`src/rtl/mem_lsu_pkg.sv`:
```
// Shared opcodes, access-size codes and FSM encoding for the memory-stage LSU.
package mem_lsu_pkg;

    localparam int XLEN = 32;
    localparam int ADDR_LSB = 2;

    localparam logic [6:0] OPC_LOAD  = 7'b0000011;
    localparam logic [6:0] OPC_STORE = 7'b0100011;

    localparam logic [2:0] F3_B  = 3'b000;
    localparam logic [2:0] F3_H  = 3'b001;
    localparam logic [2:0] F3_W  = 3'b010;
    localparam logic [2:0] F3_BU = 3'b100;
    localparam logic [2:0] F3_HU = 3'b101;

    typedef enum logic [1:0] {
        S_IDLE,
        S_REQ,
        S_WAIT,
        S_DONE
    } lsu_state_e;

    function automatic logic f3_legal(input logic is_store, input logic [2:0] f3);
        logic ok;
        ok = 1'b0;
        unique case (1'b1)
            (f3 == F3_B), (f3 == F3_H), (f3 == F3_W): ok = 1'b1;
            (f3 == F3_BU), (f3 == F3_HU):             ok = !is_store;
            default:                                  ok = 1'b0;
        endcase
        return ok;
    endfunction

    function automatic logic misaligned(input logic [2:0] f3, input logic [1:0] off);
        return ((f3[1:0] == 2'b01) && off[0]) ||
               ((f3[1:0] == 2'b10) && (off != 2'b00));
    endfunction

endpackage

```
`src/rtl/mem_lsu_if.sv`:
```
// Data-bus port: req/gnt request phase, rvalid response phase.
interface mem_lsu_if;
    import mem_lsu_pkg::*;

    logic            req;
    logic            we;
    logic [XLEN-1:0] addr;
    logic [3:0]      be;
    logic [XLEN-1:0] wdata;
    logic            gnt;
    logic            rvalid;
    logic [XLEN-1:0] rdata;
    logic            err;

    modport master (
        output req, we, addr, be, wdata,
        input  gnt, rvalid, rdata, err
    );

    modport slave (
        input  req, we, addr, be, wdata,
        output gnt, rvalid, rdata, err
    );

endinterface

```
`src/rtl/lsu_align.sv`:
```
// Byte-lane steering: store data/enables out, shifted and extended load data in.
module lsu_align
    import mem_lsu_pkg::*;
(
    input  logic [2:0]      funct3,
    input  logic [1:0]      offset,
    input  logic [XLEN-1:0] store_data,
    input  logic [XLEN-1:0] rdata,
    output logic [3:0]      be,
    output logic [XLEN-1:0] wdata,
    output logic [XLEN-1:0] load_val
);

    logic [XLEN-1:0] shifted;

    always_comb begin
        be    = 4'b1111;
        wdata = store_data;
        unique case (funct3[1:0])
            2'b00: begin
                be    = 4'b0001 << offset;
                wdata = {4{store_data[7:0]}};
            end
            2'b01: begin
                be    = 4'b0011 << {offset[1], 1'b0};
                wdata = {2{store_data[15:0]}};
            end
            default: begin
                be    = 4'b1111;
                wdata = store_data;
            end
        endcase
    end

    always_comb begin
        shifted  = rdata >> {offset, 3'b000};
        load_val = shifted;
        unique case (funct3)
            F3_B:    load_val = {{24{shifted[7]}}, shifted[7:0]};
            F3_H:    load_val = {{16{shifted[15]}}, shifted[15:0]};
            F3_BU:   load_val = {24'b0, shifted[7:0]};
            F3_HU:   load_val = {16'b0, shifted[15:0]};
            default: load_val = shifted;
        endcase
    end

endmodule

```
`src/rtl/mem_lsu.sv`:
```
// Memory-stage load/store unit: one bus transaction per access, stalls until done.
module mem_lsu
    import mem_lsu_pkg::*;
(
    input  logic            clk,
    input  logic            rst,
    input  logic            valid_i,
    input  logic [6:0]      opcode_i,
    input  logic [2:0]      funct3_i,
    input  logic [XLEN-1:0] alu_out_i,
    input  logic [XLEN-1:0] store_data_i,
    output logic            stall_o,
    output logic [XLEN-1:0] load_out_o,
    output logic            exc_o,
    mem_lsu_if.master       dbus
);

    lsu_state_e      state;
    logic [2:0]      f3_q;
    logic [1:0]      off_q;
    logic            is_ld;
    logic            is_st;
    logic            mem_op;
    logic            bad;
    logic [2:0]      sel_f3;
    logic [1:0]      sel_off;
    logic [3:0]      be_al;
    logic [XLEN-1:0] wdata_al;
    logic [XLEN-1:0] load_val;

    assign is_ld  = (opcode_i == OPC_LOAD);
    assign is_st  = (opcode_i == OPC_STORE);
    assign mem_op = valid_i && (is_ld || is_st);
    assign bad    = !f3_legal(is_st, funct3_i) ||
                    misaligned(funct3_i, alu_out_i[1:0]);

    // Stores align from live inputs at accept; loads extend from the latched request.
    assign sel_f3  = (state == S_IDLE) ? funct3_i : f3_q;
    assign sel_off = (state == S_IDLE) ? alu_out_i[1:0] : off_q;

    assign stall_o = ((state == S_IDLE) && mem_op) ||
                     (state == S_REQ) || (state == S_WAIT);

    lsu_align u_align (
        .funct3     (sel_f3),
        .offset     (sel_off),
        .store_data (store_data_i),
        .rdata      (dbus.rdata),
        .be         (be_al),
        .wdata      (wdata_al),
        .load_val   (load_val)
    );

    always_ff @(posedge clk) begin
        if (rst) begin
            state      <= S_IDLE;
            f3_q       <= 3'b000;
            off_q      <= 2'b00;
            load_out_o <= '0;
            exc_o      <= 1'b0;
            dbus.req   <= 1'b0;
            dbus.we    <= 1'b0;
            dbus.addr  <= '0;
            dbus.be    <= 4'b0000;
            dbus.wdata <= '0;
        end else begin
            exc_o <= 1'b0;
            unique case (state)
                S_IDLE: begin
                    if (mem_op && bad) begin
                        state <= S_DONE;
                        exc_o <= 1'b1;
                    end else if (mem_op) begin
                        state      <= S_REQ;
                        f3_q       <= funct3_i;
                        off_q      <= alu_out_i[1:0];
                        dbus.req   <= 1'b1;
                        dbus.we    <= is_st;
                        dbus.addr  <= {alu_out_i[XLEN-1:ADDR_LSB], 2'b00};
                        dbus.be    <= be_al;
                        dbus.wdata <= wdata_al;
                    end
                end
                S_REQ: begin
                    if (dbus.gnt) begin
                        dbus.req <= 1'b0;
                        state    <= dbus.we ? S_DONE : S_WAIT;
                    end
                end
                S_WAIT: begin
                    if (dbus.rvalid) begin
                        state <= S_DONE;
                        if (dbus.err) exc_o <= 1'b1;
                        else load_out_o <= load_val;
                    end
                end
                S_DONE: state <= S_IDLE;
                default: state <= S_IDLE;
            endcase
        end
    end

endmodule
```
`src/flat_wrapper.sv`:
```
// flat-port wrapper written by rule: the top's interface ports become plain ports
module mem_lsu_flat import mem_lsu_pkg::*;
  (clk, rst, valid_i, opcode_i, funct3_i, alu_out_i, store_data_i, stall_o, load_out_o, exc_o, dbus_req, dbus_we, dbus_addr, dbus_be, dbus_wdata, dbus_gnt, dbus_rvalid, dbus_rdata, dbus_err);
  mem_lsu_if dbus_i ();
  input  logic clk;
  input  logic rst;
  input  logic valid_i;
  input  logic [6:0] opcode_i;
  input  logic [2:0] funct3_i;
  input  logic [XLEN-1:0] alu_out_i;
  input  logic [XLEN-1:0] store_data_i;
  output logic stall_o;
  output logic [XLEN-1:0] load_out_o;
  output logic exc_o;
  output wire logic [$bits(dbus_i.req)-1:0] dbus_req;
  output wire logic [$bits(dbus_i.we)-1:0] dbus_we;
  output wire logic [$bits(dbus_i.addr)-1:0] dbus_addr;
  output wire logic [$bits(dbus_i.be)-1:0] dbus_be;
  output wire logic [$bits(dbus_i.wdata)-1:0] dbus_wdata;
  input wire logic [$bits(dbus_i.gnt)-1:0] dbus_gnt;
  input wire logic [$bits(dbus_i.rvalid)-1:0] dbus_rvalid;
  input wire logic [$bits(dbus_i.rdata)-1:0] dbus_rdata;
  input wire logic [$bits(dbus_i.err)-1:0] dbus_err;
  assign dbus_req = dbus_i.req;
  assign dbus_we = dbus_i.we;
  assign dbus_addr = dbus_i.addr;
  assign dbus_be = dbus_i.be;
  assign dbus_wdata = dbus_i.wdata;
  assign dbus_i.gnt = dbus_gnt;
  assign dbus_i.rvalid = dbus_rvalid;
  assign dbus_i.rdata = dbus_rdata;
  assign dbus_i.err = dbus_err;
  mem_lsu u_core (.clk(clk), .rst(rst), .valid_i(valid_i), .opcode_i(opcode_i), .funct3_i(funct3_i), .alu_out_i(alu_out_i), .store_data_i(store_data_i), .stall_o(stall_o), .load_out_o(load_out_o), .exc_o(exc_o), .dbus(dbus_i));
endmodule
```
`config.mk`:
```
export PLATFORM = ihp-sg13g2
export DESIGN_NAME = mem_lsu_flat
export DESIGN_NICKNAME = d
export VERILOG_FILES = /design/src/rtl/mem_lsu_pkg.sv /design/src/rtl/mem_lsu_if.sv /design/src/rtl/lsu_align.sv /design/src/rtl/mem_lsu.sv /design/src/flat_wrapper.sv
export SDC_FILE = /design/constraint.sdc
export NUM_CORES = 1
export LEC_CHECK = 0
export BUFFER_PORTS_ARGS = -buffer_cell sg13g2_buf_2
export CORE_UTILIZATION = 53
export DETAILED_ROUTE_END_ITERATION = 8
export PLACE_DENSITY = 0.82
export REMOVE_ABC_BUFFERS = 1
export SLEW_MARGIN = 10
export SYNTH_ARGS = -nofsm -noshare
export SYNTH_HDL_FRONTEND = slang
export SYNTH_HIERARCHICAL = 1
export SYNTH_SLANG_ARGS = --single-unit
```
`constraint.sdc`:
```
create_clock -name clk -period 1.65 [get_ports clk]
set_input_delay 0.2475 -clock clk [delete_from_list [all_inputs] [get_ports clk]]
set_output_delay 0.2475 -clock clk [all_outputs]
set_load 0.02 [all_outputs]
```
# Word-level counts from Yosys, hierarchy flattened
# Index checks and enable logic that the tools add are counted.
word_totals:
  regBits: 108
  mem_bits_ro: 0
  latchBits: 0
  ram_bits: 0
  elab_cells: 79
  memories: 0
  input_bits: 112
  out_inout_bits: 104
op_classes:
  reduce_logical: 24
  div_mod_pow: 0
  addsub: 0
  n_bitwise: 2
  muxes: 20
  n_eq_ne: 20
  n_shift: 3
  mul: 0
  n_lt_le_gt_ge: 0
op_table:
  columns: ["op", "count"]
  rows:
  - ["$pmux W32 S4", 1]
  - ["$pmux W32 S2", 1]
  - ["$shr A32 B5 Y32", 1]
  - ["$eq A3 B3 Y1 const B", 4]
  - ["$mux W2", 5]
  - ["$reduce_and A3 Y1", 3]
  - ["$pmux W2 S4", 1]
  - ["$pmux W4 S2", 1]
  - ["$eq A7 B2 Y1 const B", 1]
  - ["$eq A7 B6 Y1 const B", 1]
  - ["$mux W1", 7]
  - ["$eq A2 B1 Y1 const B", 3]
  - ["$eq A2 B2 Y1 const B", 3]
  - ["$eq A3 B1 Y1 const B", 2]
  - ["$logic_not A3 Y1", 2]
  - ["$ne A2 B2 Y1 const B", 3]
  - ["$pmux W1 S2", 3]
  - ["$logic_and A1 B1 Y1", 5]
  - ["$logic_or A1 B1 Y1", 5]
  - ["$logic_not A2 Y1", 2]
  - ["$reduce_and A4 Y1", 1]
  - ["$reduce_bool A2 Y1", 2]
  - ["$shl A1 B2 Y4 const A", 1]
  - ["$shl A2 B2 Y4 const A", 1]
  - ["other kinds (8)", 10]

# Logic depth before layout (Yosys ltp)
# Gate-level depths: netlist of the first run.
depth:
  depth_word: 8
  mapped_depth: 13
  ltp_nobuf: 8

# By module
# The synthesis of the first run kept the hierarchy.
modules_own_cells:
  columns: ["module", "n_inst", "area_per_inst_um2", "seq_area_each_um2", "cells_per_inst"]
  rows:
  - ["mem_lsu", 1, 9482.1, 5290.8, 497]
  - ["lsu_align", 1, 2061.1, 0.0, 181]

# Worst setup path before layout of the first run
# OpenSTA, ideal clock, no wires.
synth_path:
  path_type: "register to register"
  startpoint: "reg u_core.state[1]"
  endpoint: "reg u_core.load_out_o[13]"
  synth_period_minus_slack_ns: 1.466
  setup_time_ns: 0.126
  arrival_ns: 1.340
  required_ns: 1.524
  path_stages_with_launch: 12
  path_slack_ns: 0.184
  n_path_buf: 4
  cell_sequence: "dfrbpq_1 -> buf_2 -> nor2_1 -> buf_2 -> mux2_1 -> buf_16 -> or2_1 -> buf_4 -> a221oi_1 -> a21oi_1 -> nand2_1 -> a21oi_1"
synth_via:
  elab_chain_cells: 4
  word_cells_on_any_way: 11
  classes_between: "eq/ne (4); shift (1); mux (3); reduce/logical (3)"
synth_lines:
  columns: ["element", "line_no", "rtl"]
  rows:
  - ["start: declaration", "mem_lsu.sv:18", "lsu_state_e state;"]
  - ["start signal: assignment", "mem_lsu.sv:87", "state <= dbus.we ? S_DONE : S_WAIT;"]
  - ["$logic_not A2 Y1 *", "mem_lsu.sv:38", "assign sel_f3 = (state == S_IDLE) ? funct3_i : f3_q;"]
  - ["$mux W3 *", "mem_lsu.sv:38", null]
  - ["via u_core.sel_f3[1]", "mem_lsu.sv:25", "logic [2:0] sel_f3;"]
  - ["$eq A3 B3 Y1, or another cell as far along", "lsu_align.sv:38", "unique case (funct3)"]
  - ["$pmux W32 S4 *", "lsu_align.sv:38", null]
  - ["via u_core.load_val[13]", "mem_lsu.sv:29", "logic [XLEN-1:0] load_val;"]
  - ["end signal: assignment", "mem_lsu.sv:94", "else load_out_o <= load_val;"]
  - ["end: declaration", "mem_lsu.sv:13", "output logic [XLEN-1:0] load_out_o,"]
# The timed path passes the listed nets; every way through them passes the cells marked *.
# A chain may end at the register's enable or synchronous reset.

# Worst setup path after layout of the first run
layout_path:
  startpoint: "reg u_core.state[1]"
  endpoint: "reg, netlist name u_core/dbus.wdata[15]"
layout_via:
  elab_chain_cells: 4
  word_cells_on_any_way: 6
  classes_between: "eq/ne (1); mux (2); reduce/logical (3)"
layout_lines:
  columns: ["element", "line_no", "rtl"]
  rows:
  - ["$logic_not A2 Y1 *", "mem_lsu.sv:38", null]
  - ["$mux W3 *", "mem_lsu.sv:38", null]
  - ["via u_core.sel_f3[0]", "mem_lsu.sv:25", null]
  - ["$eq A2 B1 Y1 / $logic_not A2 Y1 (equally long branches)", "lsu_align.sv:19", "unique case (funct3[1:0])"]
  - ["$pmux W32 S2 *", "lsu_align.sv:19", null]
  - ["via u_core.wdata_al[15]", "mem_lsu.sv:28", "logic [XLEN-1:0] wdata_al;"]
# Marks and branches as above.

==> metrics.yaml, run 1 <==
timing:
  hold_viol: 0
  finalSetupViolCount: 0
  slew_violations: 0
  setup-tns-final_ns: 0
  fmax_ghz: 0.6499
  post-route-min-period_ns: 1.539
  finClkSkew_ns: 0.01172
  grt_setup_unrepaired: "no"
  fin_crit_sh_pct: 93.26
  timing_worst_slew_pin_value_ns: 0.2973
  max_slew_margin_pct: 88.14
  drv_fanout: 1
place:
  gp_congestion: 0.5628
  dpl_cell_area_um2: 14290
  io_buffers: 213
  place_inst: 1024
  dp_hpwl_um: 21390
finish:
  layout_commonest_cell: "buf_2"
  drive_above_1_share_pct: 24.74
  nets: 1157
  diodes: 0
  final_util_pct: 71.59
  finalInstanceArea_um2: 15100
  area_growth_pct: 30.86
  layout_common_cells: "buf_2 (228), nor2b_1 (154), mux2_1 (109)"
  fin_cells: 1047
setup_path:
  reg2reg_to: "u_core/dbus.wdata[15]$_SDFFE_PP0P_"
  slowest_delay_ns: 0.25
  crit_arrival_ns: 1.72
  r2r_slack_ns: 0.11
  critPathKind: "flip-flop to flip-flop"
  reg2reg_depth: 8
  r2r_start: "u_core/state[1]$_SDFFE_PP0P_"
  startpoint_type: "flip-flop"
  slowest_stage: "mux2_1"
  required_ns: 1.83
  worstSetupEndpointType: "flip-flop"
  path_cells: "nor2_2, buf_2, mux2_1, or2_2, buf_1, mux2_1, nor2b_1, mux2_1"
  worst-path-max-fanout: 8
  path_common_cell: "mux2_1"
synthesis:
  ys_types: 31
  netlist.area_leader.share_pct: 45.83
  yosys_register_bits: 108
  syn_inst: 678
  synth_flop_cell: "dfrbpq_1"
  syn_area_um2: 11540
  ys.warnings.count: 5
  synth.area.top_cells: "dfrbpq_1 (46%), mux2_1 (17%), nor2b_1 (12%), nand2_1 (5.1%), a21oi_1 (5.0%)"
  yosys.area.top_type: "dfrbpq_1"
  synth.avg_cell_area_um2: 17.03
  yosysSeqAreaShare_pct: 45.83
min_path:
  holdPathStages: 3
  hold_path_end: "u_core/state[1]$_SDFFE_PP0P_"
  hp-class: "input port to flip-flop"
  hold_path.startpoint: "dbus_gnt"
detailed_routing:
  wl_metal3_um: 12450
  top_layer: "Metal5"
  vias_per_cell: 5.182
  ant_nets: 0
  num_vias: 5426
  wl_per_cell_um: 24.84
  wl_metal2_um: 13260
  drtIter0Drc: 316
  drc: 0
  dr.pass1.iters: 6
  wl_metal4_um: 293
  drt_wl_total_um: 26010
job:
  drv_cap: 0
floorplan:
  die_x_um: 182.6
  dieArea_um2: 33340
  ios: 216
  tapCellCount: 0
  core_um2: 21100
  initial_core_util_pct: 54.71
  num_rows: 38
  die_h_um: 182.6
run_status:
  violations: "fanout limit"
  outcome: "complete, but fails checks"
clocking:
  clock-root-buffer: "buf_8"
  cts_made_buffers: 17
  clock_path_buffers: 2
  cts_hold_buffers: 0
  cts.sinks: 108
  path_clk_slew_ns: 0.03
  clkLatencyLatePin_ns: 0.31
  ctsHtreeMaxLevel: 4
  cts_tree: "done"
grt:
  grt_pass1_wl_um: 39940
  grt_max_degree: 17
  grt_overflow: 0
  antenna_found_initial: 0
  track_usage_pct: 10.47
  grt_pass1_vias: 5896
power:
  ir_worst_vdd_uv: 19380
  leakage_nw: 470.3
  p_per_area_nw_per_um2: 421.7
## cells by family after synthesis
logic type                synth area share, %
muxes                                   17.46
xor gates and xnor gates               0.1257
and+or+nand+nor                         21.05
DFF                                     45.83
other                                  0.1257
AOI/OAI and AO/OA                       9.116
buffers and inverters                   6.287
## routing by layer
| metal | global-route usage [%] | up-vias |
|---|---|---|
| Metal4 | 0.09429 | 6 |
| Metal3 | 17.50 | 78 |
| Metal1 | - | 2954 |
| Metal2 | 25.07 | 2388 |
| Metal5 | 0 | - |
## stage by stage
step	setup WS (ns)	hold WS (ns)	power (mW)
finish	0.1113	0.1694	6.370
floorplan	-1.728	0.3002	3.923
CTS	0.001012	0.1522	6.385
global route	0.005246	0.1559	6.558
detailed placement	0.008829	0.2932	4.171
global placement	0.07453	0.2875	4.163
## flip-flops by register name, summed over array words and instances (netlist names)
| name | count |
|---|---|
| u_core/dbus.be | 4 |
| u_core/f3_q | 3 |
| u_core/exc_o | 1 |
| u_core/off_q | 2 |
| u_core/dbus.req | 1 |
| u_core/dbus.wdata | 32 |
| u_core/state | 2 |
| u_core/dbus.addr | 30 |
| u_core/load_out_o | 32 |
| u_core/dbus.we | 1 |
## critical path: cells and delay by family (launching register included)
kind,cells,cell delay [ns]
mux,3,0.52
flops,1,0.18
buf+inv,2,0.26
simple gates,3,0.46
## worst max-delay path by stage
stage / slack, ns / endpoint / start / cells after the start
final: 0.11 / u_core/dbus.wdata[15]$_SDFFE_PP0P_ / u_core/state[1]$_SDFFE_PP0P_ / 8
after detailed placement: 0.009 / u_core/load_out_o[11]$_SDFFE_PP0P_ / u_core/state[1]$_SDFFE_PP0P_ / 9
after CTS: 0.001 / u_core/load_out_o[29]$_SDFFE_PP0P_ / u_core/state[1]$_SDFFE_PP0P_ / 8
after floorplan: -1.73 / u_core/dbus.req$_SDFFE_PP0P_ / opcode_i[4] / 4
after global placement: 0.07 / u_core/load_out_o[9]$_SDFFE_PP0P_ / u_core/state[1]$_SDFFE_PP0P_ / 9
after global routing: 0.005 / u_core/load_out_o[11]$_SDFFE_PP0P_ / u_core/state[1]$_SDFFE_PP0P_ / 10
## Yosys cell counts, types with 8 or more instances
cell and n:
buf_8 9, mux2_1 110, buf_1 40, nor2b_1 154, nor2_1 11, o21ai_1 18, a21oi_1 64, buf_2 8
a21o_1 18, dfrbpq_1 108, nand2b_1 11, nand2_1 81, and2_1 9
## layout make-up
type | instances | area, um^2
clock buffer | 17 | 749.3
clock inverter | 4 | 21.77
fill | 1011 | 5993
inverter | 6 | 32.66
multi-input combinational | 499 | 5519
sequential | 108 | 5291
tie | 110 | 798.3
timing repair buffer | 303 | 2693
## report_power, final
group          internal (mW)  switching [mW]
registers               3.55         0.00235
logic                  0.304           0.303
clock network           1.46           0.749
## timing repair
item / CTS / global route
setup endpoints to repair: 5 / 35
resized for setup: 1 / 5
setup buffers: 0 / 2
pin swaps: 1 / 2
No activity file was read; power rests on OpenSTA's default activity.
==> run 2: changes to the inputs <==
- ABC_AREA: unset -> 1
- CORE_UTILIZATION: 53 -> 55
- PLACE_DENSITY: 0.82 -> 0.83
==> run 2 against run 1 <==
Effect of this change: the run still ends with fanout limit unresolved; utilization down 1.2 points; critical path depth up 3; worst setup slack worse by 0.0050 ns; clock power about the same; non-clock buffer count up 23; count of clock-buffer cells in the layout unchanged; area after synthesis up 12%; largest power group unchanged; highest routed layer unchanged.
==> metrics.yaml, run 2 <==
run_status:
  violations: "fanout limit"  # unchanged
  outcome: "complete, but fails checks"  # unchanged
place:
  dp_hpwl_um: 22810  # was 21390 um
  place_inst: 1263  # was 1024
  gp_congestion: 0.5670  # was 0.5628
  dpl_cell_area_um2: 15370  # was 14290 um^2
  io_buffers: 213  # unchanged
finish:
  largestRegisters: "u_core/dbus.wdata (32), u_core/load_out_o (32), u_core/dbus.addr (30)"  # unchanged
  fin_cells: 1298  # was 1047
  multi_input_area_um2: 5779  # was 5519 um^2
  nets: 1408  # was 1157
  layout_commonest_cell: "buf_2"  # unchanged
  diodes: 0  # unchanged
  final_util_pct: 70.35  # was 71.59%
  fillers: 1139  # was 1011
  layout_common_cells: "buf_2 (233), nand2_1 (162), inv_1 (137)"  # was buf_2 (228), nor2b_1 (154), mux2_1 (109)
  ff_latch_area_um2: 5291  # unchanged
  area_growth_pct: 25.48  # was 30.86%
  finalInstanceArea_um2: 16290  # was 15100 um^2
  drive_above_1_share_pct: 32.51  # was 24.74%
timing:
  drv_fanout: 1  # unchanged
  slew_violations: 0  # unchanged
  finalSetupViolCount: 0  # unchanged
  hold_viol: 0  # unchanged
  setup-tns-final_ns: 0  # unchanged
  fmax_ghz: 0.6478  # was 0.6499 GHz
  timing_worst_slew_pin_value_ns: 0.2693  # was 0.2973 ns
  fin_crit_sh_pct: 93.56  # was 93.26%
  post-route-min-period_ns: 1.544  # was 1.539 ns
  max_slew_margin_pct: 89.26  # was 88.14%
  finClkSkew_ns: 0.01355  # was 0.01172 ns
floorplan:
  dieArea_um2: 35580  # was 33340 um^2
  num_rows: 40  # was 38
  core_um2: 23150  # was 21100 um^2
  tapCellCount: 0  # unchanged
  initial_core_util_pct: 56.07  # was 54.71%
  die_x_um: 188.6  # was 182.6 um
  die_h_um: 188.6  # was 182.6 um
  ios: 216  # unchanged
detailed_routing:
  num_vias: 6632  # was 5426
  wl_per_cell_um: 21.52  # was 24.84 um
  drt_wl_total_um: 27930  # was 26010 um
  wl_metal4_um: 1192  # was 293 um
  wl_metal3_um: 11580  # was 12450 um
  wl_metal2_um: 15100  # was 13260 um
  drtIter0Drc: 527  # was 316
  ant_nets: 0  # unchanged
  drc: 0  # unchanged
  dr.pass1.iters: 5  # was 6
  vias_per_cell: 5.109  # was 5.182
setup_path:
  path_cells: "nor2_2, nand2_1, o21ai_1, buf_2, buf_1, buf_1, o21ai_1, nor2_1, o21ai_1, o21ai_1, a21oi_1"  # was nor2_2, buf_2, mux2_1, or2_2, buf_1, mux2_1, nor2b_1, mux2_1
  crit_arrival_ns: 1.72  # about the same
  crit_path_start: "u_core/state[1]$_SDFFE_PP0P_"  # unchanged
  critPathKind: "flip-flop to flip-flop"  # unchanged
  slowest_delay_ns: 0.21  # was 0.25 ns
  worst-path-max-fanout: 8  # unchanged
  worstSetupEndpointType: "flip-flop"  # unchanged
  r2r_start: "u_core/state[1]$_SDFFE_PP0P_"  # unchanged
  slowest_stage: "dfrbpq_1"  # was mux2_1
  critPathTopFamily: "compound AO/OA/AOI/OAI gates"  # was multiplexers
  path_common_cell: "o21ai_1"  # was mux2_1
  required_ns: 1.83  # about the same
  critPathBufInv: 3  # was 2
  startpoint_type: "flip-flop"  # unchanged
clocking:
  cts_made_buffers: 17  # unchanged
  path_clk_slew_ns: 0.03  # about the same
  ctsHtreeMaxLevel: 4  # unchanged
  cts.sinks: 108  # unchanged
  cts_tree: "done"  # unchanged
  clock-root-buffer: "buf_8"  # unchanged
  cts_hold_buffers: 0  # unchanged
  clkLatencyLatePin_ns: 0.31  # about the same
  clock_path_buffers: 2  # unchanged
synthesis:
  syn_inst: 911  # was 678
  synth.avg_cell_area_um2: 14.25  # was 17.03 um^2
  muxShareOfSynthArea_pct: 1.118  # was 17.46%
  yosys_register_bits: 108  # unchanged
  ys.warnings.count: 5  # unchanged
  ys_types: 26  # was 31
  synth_most_common_cell: "nand2_1"  # was nor2b_1
  synth_compound_area_share_pct: 7.896  # was 9.116%
  syn_area_um2: 12980  # was 11540 um^2
  synth_comb_area_leader: "simple AND/OR/NAND/NOR gates"  # unchanged
  yosys.area.top_type: "dfrbpq_1"  # unchanged
  netlist.area_leader.share_pct: 40.76  # was 45.83%
  synth_xor_area_share_pct: 0  # was 0.1257%
  synth-simple-area-share_pct: 35.51  # was 21.05%
  synth_flop_cell: "dfrbpq_1"  # unchanged
  synth.area.top_cells: "dfrbpq_1 (41%), nand2_1 (9.1%), nand3_1 (7.6%), nand2b_2 (7.3%), nor2b_2 (6.9%)"  # was dfrbpq_1 (46%), mux2_1 (17%), nor2b_1 (12%), nand2_1 (5.1%), a21oi_1 (5.0%)
  yosysSeqAreaShare_pct: 40.76  # was 45.83%
  synth_commonest_cells: "nand2_1 (162), inv_1 (134), nand3_1 (109), dfrbpq_1 (108), o21ai_1 (73)"  # was nor2b_1 (154), mux2_1 (110), dfrbpq_1 (108), nand2_1 (81), a21oi_1 (64)
grt:
  grt_overflow: 0  # unchanged
  grt_pass1_vias: 6454  # was 5896
  track_usage_pct: 10.29  # was 10.47%
  antenna_found_initial: 0  # unchanged
  grt_max_degree: 17  # unchanged
  grt_pass1_wl_um: 42110  # was 39940 um
min_path:
  hold_path.startpoint: "rst"  # was dbus_gnt
  hp-class: "input port to flip-flop"  # unchanged
power:
  ir_worst_vdd_uv: 5890  # was 19380 uV
  leakage_nw: 543.4  # was 470.3 nW
  p_per_area_nw_per_um2: 416.3  # was 421.7 nW/um^2
job:
  drv_cap: 0  # unchanged
run 2: cell types whose count changed in the layout (fill, tap and decap cells not counted), moves of 65 or more:
cell	delta
nor2b_1	-149
nand3_1	+104
mux2_1	-101
nor2b_2	+70
nand2_1	+81
inv_1	+127
nand2b_2	+65
run 2: cells by family (layout without fill, tap and decap cells):
logic type | after synthesis | after routing
AOI/OAI and AO/OA | 112 | 112
buffers and inverters | 210 | 489
DFF | 108 | 108
muxes | 8 | 8
other | 2 | 110
and+or+nand+nor | 471 | 471
run 2: worst reg2reg max path, stage by stage, from the launching register on:
cell      delay (ns)
dfrbpq_1        0.21
nor2_2          0.16
nand2_1         0.08
o21ai_1         0.13
buf_2           0.17
buf_1           0.11
buf_1           0.15
o21ai_1         0.09
nor2_1          0.07
o21ai_1         0.09
o21ai_1         0.11
a21oi_1         0.06
run 2: final cells by class:
cell class                      instances  area share (%)
Timing Repair Buffer                  326           17.56
Clock inverter                          4          0.1337
Inverter                              142           4.846
Sequential cell                       108           32.48
Multi-Input combinational cell        591           35.48
Clock buffer                           17           4.601
Tie cell                              110           4.901
run 2: final timing paths:
path         cells past startpoint  slack, ns                                  to
min reg2reg                      2       0.28  u_core/load_out_o[19]$_SDFFE_PP0P_
max                             11       0.11  u_core/load_out_o[12]$_SDFFE_PP0P_
max reg2reg                     11       0.11  u_core/load_out_o[12]$_SDFFE_PP0P_
min                              2       0.10        u_core/dbus.req$_SDFFE_PP0P_
run 2: through the flow:
stage	setup WS, ns	hold WS [ns]	total power, mW
detailed placement	0.01893	0.2781	4.558
global placement	0.1012	0.2748	4.539
finish	0.1063	0.1025	6.781
global route	-0.03511	0.09657	7.018
floorplan	-1.177	0.3034	4.239
CTS	0.02364	0.07934	6.770
run 2: timing repair:
item	CTS	global route
endpoints found under the setup margin	0	38
setup buffers	0	14
gates resized for setup	0	12
run 2: per-layer routing:
layer   track usage, %  part of all wire, %
Metal2           26.91                   54
Metal3           15.21                   41
Metal4          0.4522                  4.3
Metal5               0                 0.20
run 2: power by group:
group | internal [mW] | switching, mW
Clock | 1.46 | 0.738
Combinational | 0.376 | 0.597
Sequential | 3.60 | 0.0147
Total | 5.43 | 1.35
==> run 3: changes to the inputs <==
- CORE_MARGIN: unset -> 20
- GPL_TIMING_DRIVEN: unset -> 0
- REMOVE_ABC_BUFFERS: 1 -> unset
==> run 3 against run 2 <==
Effect of this change: the flow finishes with violations (fanout limit, setup timing); final cell count up 4.2%; power up 5.9%; worst setup slack worse by 0.13 ns; clock skew up 0.0023 ns; die area up 5.4%; register-to-register slack worse by 0.13 ns; global-route usage up 1.2 points; first-iteration DRC count down 11%; critical path type unchanged.
==> metrics.yaml, run 3 (synthesized netlist as in run 2, its figures left out) <==
grt:
  antenna_found_initial: 0  # unchanged
  grt_pass1_wl_um: 48160  # was 42110 um
  track_usage_pct: 11.51  # was 10.29%
  grt_pass1_vias: 7000  # was 6454
  grt_overflow: 0  # unchanged
  grt_max_degree: 17  # unchanged
timing:
  finalSetupViolCount: 7  # was 0
  grt_setup_unrepaired: "yes"
  fmax_ghz: 0.5964  # was 0.6478 GHz
  hold_viol: 0  # unchanged
  post-route-min-period_ns: 1.677  # was 1.544 ns
  setup-tns-final_ns: -0.1110  # was 0 ns
  fin_crit_sh_pct: 101.6  # was 93.56%
  timing_worst_slew_pin_value_ns: 0.2852  # was 0.2693 ns
  drv_fanout: 1  # unchanged
  hold_slack_ns: 0.09578  # was 0.1025 ns
  slew_violations: 0  # unchanged
  finClkSkew_ns: 0.01584  # was 0.01355 ns
  max_slew_margin_pct: 88.63  # was 89.26%
  setup_ws_ns: -0.02663  # was 0.1063 ns
setup_path:
  crit_path_start: "u_core/state[1]$_SDFFE_PP0P_"  # unchanged
  startpoint_type: "flip-flop"  # unchanged
  r2r_slack_ns: -0.03  # was 0.11 ns
  r2r_start: "u_core/state[1]$_SDFFE_PP0P_"  # unchanged
  path_common_cell: "buf_8"  # was o21ai_1
  slowest_delay_ns: 0.19  # was 0.21 ns
  reg2reg_to: "u_core/load_out_o[31]$_SDFFE_PP0P_"  # was u_core/load_out_o[12]$_SDFFE_PP0P_
  required_ns: 1.83  # about the same
  crit_arrival_ns: 1.85  # was 1.72 ns
  reg2reg_depth: 17  # was 11
  path_cells: "nor2_2, buf_2, buf_8, nand2_2, o21ai_1, buf_2, buf_8, buf_8, nor3_2, nor2_2, nand2_2, nand2_2, buf_1, buf_8, nand3_1, o21ai_1, a21oi_1"  # was nor2_2, nand2_1, o21ai_1, buf_2, buf_1, buf_1, o21ai_1, nor2_1, o21ai_1, o21ai_1, a21oi_1
  slowest_stage: "dfrbpq_2"  # was dfrbpq_1
  critPathKind: "flip-flop to flip-flop"  # unchanged
  worstSetupEndpointType: "flip-flop"  # unchanged
  worst-path-max-fanout: 8  # unchanged
finish:
  nets: 1462  # was 1408
  largestRegisters: "u_core/dbus.wdata (32), u_core/load_out_o (32), u_core/dbus.addr (30)"  # unchanged
  diodes: 0  # unchanged
  area_growth_pct: 36.99  # was 25.48%
  fillers: 997  # was 1139
  finalInstanceArea_um2: 17780  # was 16290 um^2
  layout_commonest_cell: "buf_2"  # unchanged
  multi_input_area_um2: 5877  # was 5779 um^2
  layout_common_cells: "buf_2 (234), nand2_1 (140), inv_1 (136)"  # was buf_2 (233), nand2_1 (162), inv_1 (137)
  drive_above_1_share_pct: 36.91  # was 32.51%
  fin_cells: 1352  # was 1298
  ff_latch_area_um2: 5294  # was 5291 um^2
power:
  leakage_nw: 449.7  # was 543.4 nW
  seqPwrFrac_pct: 50.3  # was 53.2%
  p_per_area_nw_per_um2: 403.7  # was 416.3 nW/um^2
  finalPower_mw: 7.178  # was 6.781 mW
  internal_power_mw: 5.680  # was 5.431 mW
  share_comb_of_total_power_pct: 19.0  # was 14.4%
  power_switching_mw: 1.498  # was 1.350 mW
  ir_worst_vdd_uv: 19300  # was 5890 uV
  clock_power_share_pct: 30.7  # was 32.4%
  p_sw_share_pct: 20.87  # was 19.90%
place:
  io_buffers: 213  # unchanged
  place_inst: 1290  # was 1263
  gp_congestion: 0.5423  # was 0.5670
  dp_hpwl_um: 26180  # was 22810 um
  dpl_cell_area_um2: 16120  # was 15370 um^2
clocking:
  cts.sinks: 108  # unchanged
  cts_hold_buffers: 0  # unchanged
  cts_tree: "done"  # unchanged
  clock-root-buffer: "buf_8"  # unchanged
  clock_path_buffers: 2  # unchanged
  cts_made_buffers: 17  # unchanged
  clkLatencyLatePin_ns: 0.31  # about the same
  ctsHtreeMaxLevel: 4  # unchanged
  path_clk_slew_ns: 0.03  # about the same
run_status:
  outcome: "complete, but fails checks"  # unchanged
  violations: "fanout limit, setup timing"  # was fanout limit
floorplan:
  initial_core_util_pct: 57.50  # was 56.07%
  num_rows: 39  # was 40
  dieArea_um2: 37490  # was 35580 um^2
  core_um2: 22570  # was 23150 um^2
  die_h_um: 193.6  # was 188.6 um
  die_x_um: 193.6  # was 188.6 um
  ios: 216  # unchanged
  tapCellCount: 0  # unchanged
min_path:
  hold_path.startpoint: "rst"  # unchanged
  holdPathStages: 2  # unchanged
  hp-class: "input port to flip-flop"  # unchanged
  hold_path_end: "u_core/exc_o$_SDFF_PP0_"  # was u_core/dbus.req$_SDFFE_PP0P_
detailed_routing:
  vias_per_cell: 5.288  # was 5.109
  num_vias: 7149  # was 6632
  dr.pass1.iters: 5  # unchanged
  drt_wl_total_um: 33460  # was 27930 um
  wl_per_cell_um: 24.75  # was 21.52 um
  ant_nets: 0  # unchanged
  drc: 0  # unchanged
  drtIter0Drc: 468  # was 527
job:
  drv_cap: 0  # unchanged
run 3: metal layers:
| metal | global-route usage, % | vias up | wire length [um] |
|---|---|---|---|
| Metal3 | 17.41 | 311 | 13770 |
| Metal1 | - | 3664 | - |
| Metal5 | 0 | - | 20 |
| Metal2 | 29.70 | 3170 | 17560 |
| Metal4 | 0.3238 | 4 | 2114 |
run 3: worst max-delay path by stage:
stage	end
3_3_place_gp	u_core/load_out_o[18]$_SDFFE_PP0P_
2_1_floorplan	u_core/load_out_o[21]$_SDFFE_PP0P_
4_1_cts	u_core/load_out_o[27]$_SDFFE_PP0P_
6_report	u_core/load_out_o[31]$_SDFFE_PP0P_
5_1_grt	u_core/load_out_o[1]$_SDFFE_PP0P_
3_5_place_dp	u_core/load_out_o[19]$_SDFFE_PP0P_
run 3: cell type report:
type	count	area share (%)
inverter	142	4.531
clock inverter	4	0.1224
multi-input combinational	591	33.05
tie	110	4.490
sequential	108	29.78
buffer	67	6.439
timing repair buffer	313	17.38
clock buffer	17	4.214
run 3: timing repair:
item	CTS	global route
setup buffers	17	27
pin swaps	15	46
setup endpoints to repair	88	73
gates resized for setup	33	73
run 3: stage by stage:
stage / utilization (%) / worst slack (ns)
4_1_cts: 75.93 / -0.004100
5_1_grt: 78.77 / -0.1599
3_3_place_gp: 69.54 / -0.09835
3_5_place_dp: 71.40 / -0.6625
6_report: 78.77 / -0.02663
2_1_floorplan: - / 0.1602
run 3: power by group through the flow:
stage          clock [mW]  combinational [mW]  sequential, mW
6_report             2.21                1.36            3.61
2_1_floorplan           0               0.647            3.66
3_3_place_gp            0               0.946            3.64
5_1_grt              2.34                1.47            3.61
3_5_place_dp            0                1.01            3.64
4_1_cts              2.23                1.10            3.61
run 3: critical path: cells and delay by family, from the launching register on:
| kind | cells | cell delay [ns] |
|---|---|---|
| simple gates | 7 | 0.49 |
| buf+inv | 7 | 0.64 |
| flops | 1 | 0.19 |
| compound gates | 3 | 0.21 |
